[src/rtl/isa_pkg.sv]
// Shared fetch-stage definitions: FSM state type, default HALT encoding and PC width.
package isa_pkg;

  localparam int PC_W = 8;
  localparam logic [31:0] HALT_WORD = 32'h1800_0000;

  typedef enum logic [1:0] {
    IDLE  = 2'd0,
    FETCH = 2'd1,
    HALT  = 2'd2
  } fetch_state_t;

endpackage

[src/rtl/fetch_buffer.sv]
// First-word-fall-through FIFO holding fetched {instruction, pc} entries.
// Flush wins over push and pop; the caller only pushes when not full or popping.
module fetch_buffer #(
  parameter int Width = 40,
  parameter int Depth = 2
) (
  input  logic             clk,
  input  logic             reset,
  input  logic             flush,
  input  logic             push,
  input  logic             pop,
  input  logic [Width-1:0] data_in,
  output logic [Width-1:0] head,
  output logic             full,
  output logic             empty
);

  localparam int PTR_W = $clog2(Depth);

  logic [PTR_W:0]     wr_ptr;
  logic [PTR_W:0]     rd_ptr;
  logic [Width-1:0]   mem [Depth];
  logic               do_push;
  logic               do_pop;

  assign do_push = push && !flush;
  assign do_pop  = pop && !flush && !empty;

  // Pointers carry one extra wrap bit so full and empty are distinguishable.
  always_ff @(posedge clk or posedge reset) begin
    if (reset) begin
      wr_ptr <= '0;
      rd_ptr <= '0;
    end else if (flush) begin
      wr_ptr <= '0;
      rd_ptr <= '0;
    end else begin
      if (do_push) wr_ptr <= wr_ptr + (PTR_W+1)'(1);
      if (do_pop)  rd_ptr <= rd_ptr + (PTR_W+1)'(1);
    end
  end

  always_ff @(posedge clk) begin
    if (do_push) mem[wr_ptr[PTR_W-1:0]] <= data_in;
  end

  assign empty = (wr_ptr == rd_ptr);
  assign full  = (wr_ptr[PTR_W-1:0] == rd_ptr[PTR_W-1:0]) && (wr_ptr[PTR_W] != rd_ptr[PTR_W]);
  assign head  = mem[rd_ptr[PTR_W-1:0]];

endmodule

[src/rtl/instruction_fetch_controller.sv]
// Owns the PC, steps through the combinational instruction memory and hands
// captured words to decode over valid/ready; supports redirect and self-halt.
module instruction_fetch_controller
  import isa_pkg::*;
#(
  parameter int                  byte_W    = 4,
  parameter int                  Addr_W    = isa_pkg::PC_W,
  parameter logic [Addr_W-1:0]   Reset_PC  = '0,
  parameter int                  Buf_Depth = 2,
  parameter logic [8*byte_W-1:0] HALT_WORD = isa_pkg::HALT_WORD
) (
  input  logic                  clk,
  input  logic                  reset,
  input  logic                  fetch_enable,
  input  logic                  redirect_valid,
  input  logic [Addr_W-1:0]     redirect_target,
  output logic [Addr_W-1:0]     imem_address,
  input  logic [8*byte_W-1:0]   imem_instruction,
  output logic                  out_valid,
  input  logic                  out_ready,
  output logic [8*byte_W-1:0]   out_instruction,
  output logic [Addr_W-1:0]     out_pc,
  output logic                  halted,
  output logic [15:0]           fetch_count,
  output fetch_state_t          fsm_state
);

  // Handshake: the head entry transfers on a rising edge where out_valid and
  // out_ready are both high; out_valid never depends on out_ready, and a
  // redirect in the same cycle discards the head instead of transferring it.

  localparam int                ENTRY_W    = 8*byte_W + Addr_W;
  localparam logic [Addr_W-1:0] PC_STEP    = Addr_W'(byte_W);
  localparam logic [Addr_W-1:0] ALIGN_MASK = ~(Addr_W'(byte_W - 1));

  fetch_state_t       state;
  fetch_state_t       state_next;
  logic [Addr_W-1:0]  pc;
  logic               push;
  logic               pop;
  logic               buf_full;
  logic               buf_empty;
  logic [ENTRY_W-1:0] head_entry;
  logic [ENTRY_W-1:0] last_entry;

  assign pop  = !buf_empty && out_ready && !redirect_valid;
  assign push = (state == FETCH) && fetch_enable && !redirect_valid && (!buf_full || pop);

  always_comb begin
    state_next = state;
    if (redirect_valid) begin
      state_next = fetch_enable ? FETCH : IDLE;
    end else begin
      case (state)
        IDLE:    if (fetch_enable) state_next = FETCH;
        FETCH: begin
          if (!fetch_enable)                               state_next = IDLE;
          else if (push && imem_instruction == HALT_WORD)  state_next = HALT;
        end
        HALT:    state_next = HALT;
        default: state_next = IDLE;
      endcase
    end
  end

  always_ff @(posedge clk or posedge reset) begin
    if (reset) begin
      state       <= IDLE;
      pc          <= Reset_PC;
      fetch_count <= '0;
    end else begin
      state <= state_next;
      if (redirect_valid) pc <= redirect_target & ALIGN_MASK;
      else if (push)      pc <= pc + PC_STEP;
      if (push) fetch_count <= fetch_count + 16'd1;
    end
  end

  // Remembers the last presented head so outputs hold while the buffer is empty.
  always_ff @(posedge clk or posedge reset) begin
    if (reset)           last_entry <= '0;
    else if (!buf_empty) last_entry <= head_entry;
  end

  fetch_buffer #(
    .Width (ENTRY_W),
    .Depth (Buf_Depth)
  ) u_fetch_buffer (
    .clk     (clk),
    .reset   (reset),
    .flush   (redirect_valid),
    .push    (push),
    .pop     (pop),
    .data_in ({imem_instruction, pc}),
    .head    (head_entry),
    .full    (buf_full),
    .empty   (buf_empty)
  );

  assign {out_instruction, out_pc} = buf_empty ? last_entry : head_entry;
  assign out_valid    = !buf_empty;
  assign halted       = (state == HALT);
  assign imem_address = pc;
  assign fsm_state    = state;

endmodule

[config.mk]
export PLATFORM = ihp-sg13g2
export DESIGN_NAME = instruction_fetch_controller
export DESIGN_NICKNAME = d
export VERILOG_FILES = /design/src/rtl/isa_pkg.sv /design/src/rtl/fetch_buffer.sv /design/src/rtl/instruction_fetch_controller.sv
export SDC_FILE = /design/constraint.sdc
export NUM_CORES = 1
export LEC_CHECK = 0
export ABC_AREA = 1
export BUFFER_PORTS_ARGS = -buffer_cell sg13g2_buf_2
export CAP_MARGIN = 30
export CORE_MARGIN = 25
export CORE_UTILIZATION = 56
export DETAILED_ROUTE_END_ITERATION = 10
export PLACE_DENSITY = 0.84
export SLEW_MARGIN = 15
export SYNTH_ARGS = -nofsm -noshare
export SYNTH_HDL_FRONTEND = slang
export SYNTH_HIERARCHICAL = 1
export SYNTH_SLANG_ARGS = --single-unit
[constraint.sdc]
create_clock -name clk -period 2.12 [get_ports clk]
set_input_delay 0.424 -clock clk [delete_from_list [all_inputs] [get_ports clk]]
set_output_delay 0.424 -clock clk [all_outputs]
set_load 0.01 [all_outputs]
==> results of run 1 <==
[how the worst max path moves through the flow]
stage | endpoint | slack [ns] | cells after the start
floorplan | fetch_count[0]$_DFFE_PP0P_ | 0.37 | 1
global placement | out_instruction[25] | 0.25 | 7
detailed placement | out_instruction[18] | 0.20 | 7
CTS | out_instruction[18] | 0.02 | 7
global route | out_instruction[18] | -0.03 | 7
finish | out_instruction[18] | 0.13 | 7
[final cells by class]
| cell class | count | area [µm²] | share of cell area (%) |
|---|---|---|---|
| Tie cell | 84 | 610 | 4.03 |
| Inverter | 67 | 377 | 2.50 |
| Timing Repair Buffer | 167 | 1430 | 9.46 |
| Clock buffer | 49 | 1500 | 9.95 |
| Clock inverter | 12 | 65.3 | 0.432 |
| Multi-Input combinational cell | 350 | 3870 | 25.6 |
| Sequential cell | 148 | 7250 | 48.0 |
[registers in the layout, summed over array words and instances, names as in the netlist]
| register | count |
|---|---|
| fetch_count | 16 |
| fsm_state | 2 |
| imem_address | 6 |
| last_entry | 40 |
| u_fetch_buffer/mem | 80 |
| u_fetch_buffer/rd_ptr | 2 |
| u_fetch_buffer/wr_ptr | 2 |
[repair_timing]
item	CTS	global route
gates cloned	0	0
endpoints found under the setup margin	33	32
pin swaps	0	0
gates resized for setup	3	1
[per-stage QoR]
stage | instances | cell area (µm²) | power [mW]
after global routing | 877 | 15100 | 10.4
after detailed placement | 816 | 13500 | 6.82
after global placement | 816 | 13500 | 6.72
after floorplan | 681 | 12500 | 6.08
final | 877 | 15100 | 10.0
after CTS | 877 | 15100 | 10.1
[routing by layer]
layer	GRT usage, %	up-vias	routed length (µm)	part of all wire, %
Metal5	0	-	0	0
Metal1	-	2558	-	-
Metal2	21.5	2304	12700	55
Metal4	0.125	0	785	3.4
Metal3	11.9	137	9720	42
[cell families (layout without fill, tap and decap cells)]
logic type	count (synthesis)	after routing	synth area share, %
other	2	84	0.122
muxes	80	80	12.2
and+or+nand+nor	155	155	10.6
DFF	148	148	60.9
xor gates and xnor gates	18	18	2.19
buffers and inverters	99	295	6.49
AOI/OAI and AO/OA	97	97	7.52
[Yosys cell counts, types with 2 or more instances]
cell	instances	area share (%)
nor2b_1	4	0.30
nand3_1	11	0.84
a22oi_1	4	0.36
o21ai_1	48	3.7
buf_1	6	0.37
xor2_1	7	0.85
nand2_1	61	3.7
nor3_1	4	0.30
nor3_2	4	0.55
buf_4	9	1.1
nand2b_1	2	0.15
inv_1	65	3.0
a21oi_1	43	3.3
xnor2_1	11	1.3
dfrbpq_1	148	61
buf_2	12	0.91
nor2_1	51	3.1
buf_8	5	0.99
nand4_1	5	0.46
mux2_1	80	12
nor4_1	8	0.73
nand2_2	3	0.27
[report_power, final]
part	internal (mW)	switching, mW
clock	2.25	0.979
sequential	4.86	0.238
combinational	0.877	0.804
total	7.99	2.02
[critical path, stage by stage (launching register included)]
cell and delay [ns]:
dfrbpq_2 0.24, xnor2_1 0.14, nand2_2 0.12, inv_4 0.09, buf_2 0.13, buf_2 0.17, mux2_1 0.21, buf_2 0.10
==> results.md, run 1 <==
* Placement Setup Slack at 0.203 ns
* Worst setup EP type: primary output
* Post-CTS Hold Buffers at 0
* ANT nets after route at 0
* Die width at 196 µm
* Most common cell after layout, fill and taps aside: dfrbpq_1
* Clock buffer depth at 3
* Fin worst setup slack at 0.132 ns
* Warnings, synthesis at 4
* Startpoint types: register
* Core area at 20800 µm²
* Worst r2r path cells at 12
* Primary FF master, synth: dfrbpq_1
* Placement row count at 38
* DRT iter0 DRCs at 280
* Failing checks: fanout limit
* Largest net degree at the start of global routing at 17
* Reg2reg end: u_fetch_buffer/mem[1][35]$_DFFE_PP_
* Worst EP arrival at 1.56 ns
* Peak Freq at 0.503 GHz
* Die height at 196 µm
* Insertion delay to the later sink of the worst-skew pair at 0.37 ns
* CTS H-tree depth at 5
* Gr usage total at 8.11%
* Crit Path Class: register to primary output
* WHS at 0.238 ns
* Ant. Diodes at 0
* Slew headroom at 86.0%
* CTS Buf Count at 49
* DP HPWL at 17500 µm
* Synth Cell Area at 11900 µm²
* Period utilisation layout at 93.8%
* Vias in the first global route at 5165
* First-pass detailed-route iteration total at 4
* Routed wire per std cell at 26.5 µm
* Initial Utilization at 57.2%
* Yosys reg bits at 148
* # Taps at 0
* Pwr/cell area at 662 nW/µm²
* Hold EP: u_fetch_buffer/mem[0][29]$_DFFE_PP_
* Vias/cell at 5.70
* PortBufs at 108
* Worst Setup SP: u_fetch_buffer/rd_ptr[0]$_DFFE_PP0P_
* P_leak at 479 nW
* Hold Path Class: input pin to register
* Min cycle time layout at 1.99 ns
* Max-fanout violation count at 1
* # IOs at 113
* Worst slew pin tran at 0.351 ns
* Layout fillers at 871
* GRT overflow at 0
* Peak VDD IR at 11.3 mV
* CP Max Fanout at 8
* Flop2flop setup slack at 0.35 ns
* RSZ-0062 raised after global routing: yes
* CTS Sinks at 148
* Hold depth at 3
* Final core occ at 72.6%
* Slew Limit Fails at 0
* GP Congestion at 0.539
* Via count at 4999
* Die area at 38400 µm²
* Fin Setup TNS at 0 ns
* Commonest non-fill, non-tap cells in the layout: dfrbpq_1, buf_2, mux2_1, tiehi, inv_1
* Residual DRC at 0
* Fin nets at 912
* Total of max-cap violations at 0
* Clk pin slew, worst setup/hold paths at 0.03 ns
* HP Start: imem_instruction[21]
* R2R Path Start: u_fetch_buffer/rd_ptr[0]$_DFFE_PP0P_
* Initial antenna violation count at 0
* Clock Skew at 0.0197 ns
* Mapped Cells at 599
* Data required time of the worst path at 1.70 ns
* Cell variety after synth at 30
* Root Buffer: buf_8
* Setup violations, final at 0
* Hold Violations, Final at 0
* Routed WL at 23200 µm
* Share of layout cells above drive strength 1 at 20.0%
* Status: finished, violations left
* Post-CTS Setup Inserts at 0
* Avg Inst Size Synth at 19.9 µm²
* Layout Area Growth over Synthesis at 26.9%
* CTS tree: built
* First-pass GRT wire length at 36200 µm
* Seq/Total Area, Yosys at 60.9%
No activity file was read; power rests on OpenSTA's default activity.
==> run 2, diff against run 1 <==
Settings changed: REMOVE_ABC_BUFFERS set to 1.
==> run 2 against run 1 <==
The flow still finishes with violations (fanout limit). Register-to-register slack hardly changed. Worst hold slack better by 0.0076 ns. Routed wire length is 0.12% higher. Sequential cell count stayed put. Via count is 0.40% higher. Utilization is 0.50 points higher. Setup slack worse by 0.022 ns. Non-clock buffer count is 6 higher. Global-route usage is 0.095 points higher. Largest power group unchanged. Highest routed layer is now Metal5.
==> results.md, run 2 (synthesized netlist as in run 1, its figures left out) <==
* Hold Path Class: input pin to register
* Clock Skew at 0.00677 ns
* Register area at 7250 µm²
* Wl on Metal2 at 13900 µm
* Share of layout cells above drive strength 1 at 21.3%
* Multi-input gate area at 3870 µm²
* DRT iter0 DRCs at 278
* Routed wire per std cell at 26.4 µm
* Initial Utilization at 57.2%
* Pwr/cell area at 659 nW/µm²
* GRT overflow at 0
* CTS tree: built
* Commonest non-fill, non-tap cells in the layout: dfrbpq_1, buf_2, mux2_1, tiehi, inv_1
* Status: finished, violations left
* Vias/cell at 5.68
* Insertion delay to the later sink of the worst-skew pair at 0.37 ns
* Gr usage total at 8.21%
* Via count at 5019
* Placement Setup Slack at 0.113 ns
* # Taps at 0
* Period utilisation layout at 94.8%
* Metal3 WL post-DR at 8520 µm
* Ant. Diodes at 0
* RSZ-0062 raised after global routing: no
* Clock buffer depth at 3
* Crit Path Class: register to primary output
* First-pass detailed-route iteration total at 8
* Total of max-cap violations at 0
* Core area at 20800 µm²
* Min cycle time layout at 2.01 ns
* Flip-flop count of the largest register after layout at 80
* Fin worst setup slack at 0.110 ns
* Hold Violations, Final at 0
* Die height at 196 µm
* Startpoint types: register
* Peak Freq at 0.497 GHz
* Vias in the first global route at 5117
* Most common cell after layout, fill and taps aside: dfrbpq_1
* Root Buffer: buf_8
* Layout Area Growth over Synthesis at 27.7%
* Layout fillers at 865
* CTS H-tree depth at 5
* # IOs at 113
* Design Area, Final at 15200 µm²
* DP HPWL at 17800 µm
* Setup violations, final at 0
* Routed WL at 23300 µm
* Largest net degree at the start of global routing at 17
* Residual DRC at 0
* GP Congestion at 0.522
* Routed Metal4 length at 830 µm
* Worst slew pin tran at 0.286 ns
* Max-fanout violation count at 1
* Failing checks: fanout limit
* Slew Limit Fails at 0
* Clk pin slew, worst setup/hold paths at 0.03 ns
* Worst setup EP type: primary output
* WHS at 0.246 ns
* PortBufs at 108
* Tot Pwr at 10.0 mW
* P_leak at 473 nW
* Peak VDD IR at 7.49 mV
* Area after DPL at 13600 µm²
* Placement row count at 38
* ANT nets after route at 0
* Data required time of the worst path at 1.70 ns
* Flop2flop setup slack at 0.34 ns
* Fin nets at 918
* First-pass GRT wire length at 36400 µm
* Final core occ at 73.1%
* Initial antenna violation count at 0
* Die area at 38400 µm²
* Slew headroom at 88.6%
* CTS Sinks at 148
* Die width at 196 µm
* Worst EP arrival at 1.59 ns
* CP Max Fanout at 7
* CTS Buf Count at 49
-- run 2: changes by cell type in the layout (fill, tap and decap cells not counted) --
cell,change
buf_1,-8
buf_8,+1
dfrbpq_1,+1
buf_2,+9
buf_4,+4
dfrbpq_2,-1
-- run 2: worst paths after layout --
kind / from / to / depth (start not counted)
max: u_fetch_buffer/rd_ptr[0]$_DFFE_PP0P_ / out_instruction[9] / 6
min: fetch_enable / fsm_state[0]$_DFFE_PP0P_ / 3
max reg2reg: u_fetch_buffer/rd_ptr[1]$_DFFE_PP0P_ / u_fetch_buffer/mem[1][16]$_DFFE_PP_ / 12
min reg2reg: u_fetch_buffer/mem[1][18]$_DFFE_PP_ / u_fetch_buffer/mem[1][18]$_DFFE_PP_ / 2
max in group asynchronous: reset / last_entry[25]$_DFF_PP0_ / 4
min in group asynchronous: reset / u_fetch_buffer/wr_ptr[1]$_DFFE_PP0P_ / 2
-- run 2: routing by layer --
layer   vias up  track usage [%]  share of wire, %
Metal3      123             10.5                37
Metal4        2            0.376               3.6
Metal2     2310             23.5                60
Metal5        -                0             0.021
Metal1     2584                -                 -
-- run 2: area by class of cell --
type,count,area share [%]
Inverter,67,2.48
Tie cell,84,4.01
Clock buffer,49,9.89
Timing Repair Buffer,173,10.1
Multi-Input combinational cell,350,25.5
Sequential cell,148,47.7
Clock inverter,12,0.429
-- run 2: what timing repair did --
action	4_1_cts	5_1_grt
hold buffers	0	0
setup endpoints to repair	25	40
hold endpoints to repair	0	0
setup buffers	0	4
pin swaps	0	1
cloned	0	0
gates resized for setup	3	10
-- run 2: through the flow --
step / cells / TNS, ns
2_1_floorplan: 649 / -188.05
3_3_place_gp: 816 / 0
3_5_place_dp: 818 / 0
4_1_cts: 879 / 0
5_1_grt: 883 / 0
6_report: 883 / 0
-- run 2: power breakdown --
group	switching, mW	internal [mW]	total, mW
Sequential	0.235	4.86	5.09
Combinational	0.811	0.893	1.70
Clock	0.971	2.25	3.22
-- run 2: worst max-delay path, stage by stage, from the launching register on --
cell      delay (ns)
dfrbpq_1        0.18
buf_1           0.19
buf_2           0.19
buf_1           0.19
mux2_1          0.21
mux2_1          0.14
buf_2           0.10
==> run 3, diff against run 2 <==
Settings changed: SETUP_SLACK_MARGIN set to 0.4.
==> run 3 against run 2 <==
The flow still finishes with violations (fanout limit). Final area rose by 5.8%. Largest cell class unchanged. Global-route usage rose by 0.23 points. Sequential cell count did not move. Sequential share of layout area fell by 2.6 points. Cell count rose by 5.1%. Worst hold slack improved by 0.0026 ns. Routed wire length rose by 7.4%. Clock-buffer cell count did not move. Largest power group unchanged. Non-clock buffer count rose by 45. Sequential power barely moved. Via count rose by 4.3%. Setup slack improved by 0.25 ns.
==> results.md, run 3 (synthesized netlist as in run 1, its figures left out) <==
* Worst path top cell family by delay: buffers and inverters
* HP Start: imem_instruction[17]
* Period utilisation layout at 83.0%
* Flip-flop count of the largest register after layout at 80
* Design Area, Final at 16100 µm²
* # Taps at 0
* Worst EP arrival at 1.34 ns
* Uppermost layer routed: Metal5
* ANT nets after route at 0
* Layout fillers at 767
* Setup violations, final at 0
* Metal3 WL post-DR at 8870 µm
* CTS Sinks at 148
* CP max stage cell: dfrbpq_2
* Post-CTS Hold Buffers at 0
* Die height at 196 µm
* Crit path buf inv count at 4
* Placement row count at 38
* Root Buffer: buf_8
* Tot Pwr at 10.4 mW
* Initial Utilization at 57.2%
* First-pass GRT wire length at 37400 µm
* Residual DRC at 0
* Data required time of the worst path at 1.70 ns
* Min cycle time layout at 1.76 ns
* Gr usage total at 8.44%
* Routed Metal4 length at 997 µm
* CTS tree: built
* CTS Buf Count at 49
* Worst setup EP type: primary output
* Slew Limit Fails at 0
* Status: finished, violations left
* Reg2reg end: u_fetch_buffer/mem[0][8]$_DFFE_PP_
* Commonest non-fill, non-tap cells in the layout: dfrbpq_1, buf_2, tiehi, mux2_1, inv_1
* Pwr/cell area at 645 nW/µm²
* Fin nets at 963
* Most common cell after layout, fill and taps aside: dfrbpq_1
* Initial antenna violation count at 0
* Top cell by count, worst path: buf_16
* Final cell count without fillers at 928
* Worst slew pin tran at 0.268 ns
* P_leak at 448 nW
* Area after DPL at 13600 µm²
* Layout Area Growth over Synthesis at 35.2%
* Ant. Diodes at 0
* CP Max Fanout at 8
* Routed WL at 25000 µm
* Crit Path Class: register to primary output
* Vias/cell at 5.64
* Wl on Metal2 at 15100 µm
* Hold EP: u_fetch_buffer/mem[0][25]$_DFFE_PP_
* RSZ-0062 raised after global routing: yes
* Startpoint types: register
* DP HPWL at 17800 µm
* Total of max-cap violations at 0
* Vias in the first global route at 5218
* Max-fanout violation count at 1
* GRT overflow at 0
* R2R Path Start: u_fetch_buffer/rd_ptr[0]$_DFFE_PP0P_
* Hold depth at 3
* PortBufs at 108
* Via count at 5235
* Share of layout cells above drive strength 1 at 25.4%
* Clock Skew at 0.0106 ns
* Placed cell count at 818
* Slew headroom at 89.3%
* Worst path cell trace: xnor2_1 > nand2_2 > inv_4 > buf_16 > buf_16 > mux2_1 > buf_2
* DRT iter0 DRCs at 291
* Hold Violations, Final at 0
* Clock buffer depth at 3
* Fin Setup TNS at 0 ns
* Hold Path Class: input pin to register
* GP Congestion at 0.522
* Insertion delay to the later sink of the worst-skew pair at 0.37 ns
* Peak Freq at 0.568 GHz
* Fin worst setup slack at 0.360 ns
* Peak VDD IR at 7.47 mV
* Core area at 20800 µm²
* Crit path largest cell delay at 0.20 ns
* # IOs at 113
* Flop2flop setup slack at 0.44 ns
* Clk pin slew, worst setup/hold paths at 0.02 ns
* Routed wire per std cell at 26.9 µm
* Largest net degree at the start of global routing at 17
* First-pass detailed-route iteration total at 4
* Worst r2r path cells at 17
* Die width at 196 µm
* Placement Setup Slack at 0.113 ns
* Die area at 38400 µm²
* Failing checks: fanout limit
* CTS H-tree depth at 5
-- run 3: changes by cell type in the layout (fill, tap and decap cells not counted), sizes merged --
cell	previous run	this run
buf	222	267
-- run 3: through the flow --
step / utilization [%] / hold WS [ns]
floorplan: - / 0.268
finish: 77.3 / 0.249
global route: 77.3 / 0.210
detailed placement: 65.2 / 0.281
CTS: 74.7 / 0.224
global placement: 65.1 / 0.277
-- run 3: power breakdown --
part	internal [mW]	total [mW]	switching (mW)
registers	4.86	5.10	0.239
logic	1.15	2.06	0.903
clock network	2.25	3.23	0.979
-- run 3: worst max path at each step --
stage | from | to | slack [ns] | cells after the start
floorplan | u_fetch_buffer/rd_ptr[0]$_DFFE_PP0P_ | u_fetch_buffer/mem[1][10]$_DFFE_PP_ | -2.14 | 10
global placement | redirect_valid | u_fetch_buffer/mem[1][34]$_DFFE_PP_ | 0.29 | 10
detailed placement | redirect_valid | u_fetch_buffer/mem[0][29]$_DFFE_PP_ | 0.11 | 13
CTS | u_fetch_buffer/wr_ptr[1]$_DFFE_PP0P_ | out_instruction[7] | 0.37 | 7
global route | u_fetch_buffer/rd_ptr[1]$_DFFE_PP0P_ | out_instruction[16] | 0.27 | 7
finish | u_fetch_buffer/rd_ptr[1]$_DFFE_PP0P_ | out_instruction[16] | 0.36 | 7
-- run 3: worst register-to-register path, stage by stage, from the launching register on --
cell and delay (ns):
dfrbpq_2 0.19, xnor2_1 0.12, buf_1 0.09, buf_1 0.06
buf_1 0.07, buf_1 0.07, buf_1 0.06, nor2b_1 0.08
nand2_2 0.05, nand2_2 0.06, inv_2 0.05, inv_1 0.04
nor3_2 0.10, buf_1 0.11, buf_1 0.11, buf_4 0.13
nor2_1 0.04, a21oi_1 0.10
-- run 3: cell type report --
type                    instances  area, µm²  area share [%]
flip-flops and latches        148       7260            45.1
multi-input cells             350       3900            24.2
repair buffers                218       2390            14.8
clock buffers                  49       1500            9.34
tie cells                      84        610            3.79
inverters                      67        379            2.36
clock inverters                12       65.3           0.406
-- run 3: per-layer routing --
metal / vias to the layer above / GRT usage, %
Metal1: 2676 / -
Metal2: 2416 / 24.3
Metal3: 140 / 10.7
Metal4: 3 / 0.433
Metal5: - / 0
-- run 3: what timing repair did --
action | 4_1_cts | 5_1_grt
gates resized for setup | 46 | 59
setup buffers | 18 | 31
endpoints found under the setup margin | 119 | 120
hold endpoints to repair | 0 | 0
pin swaps | 5 | 8
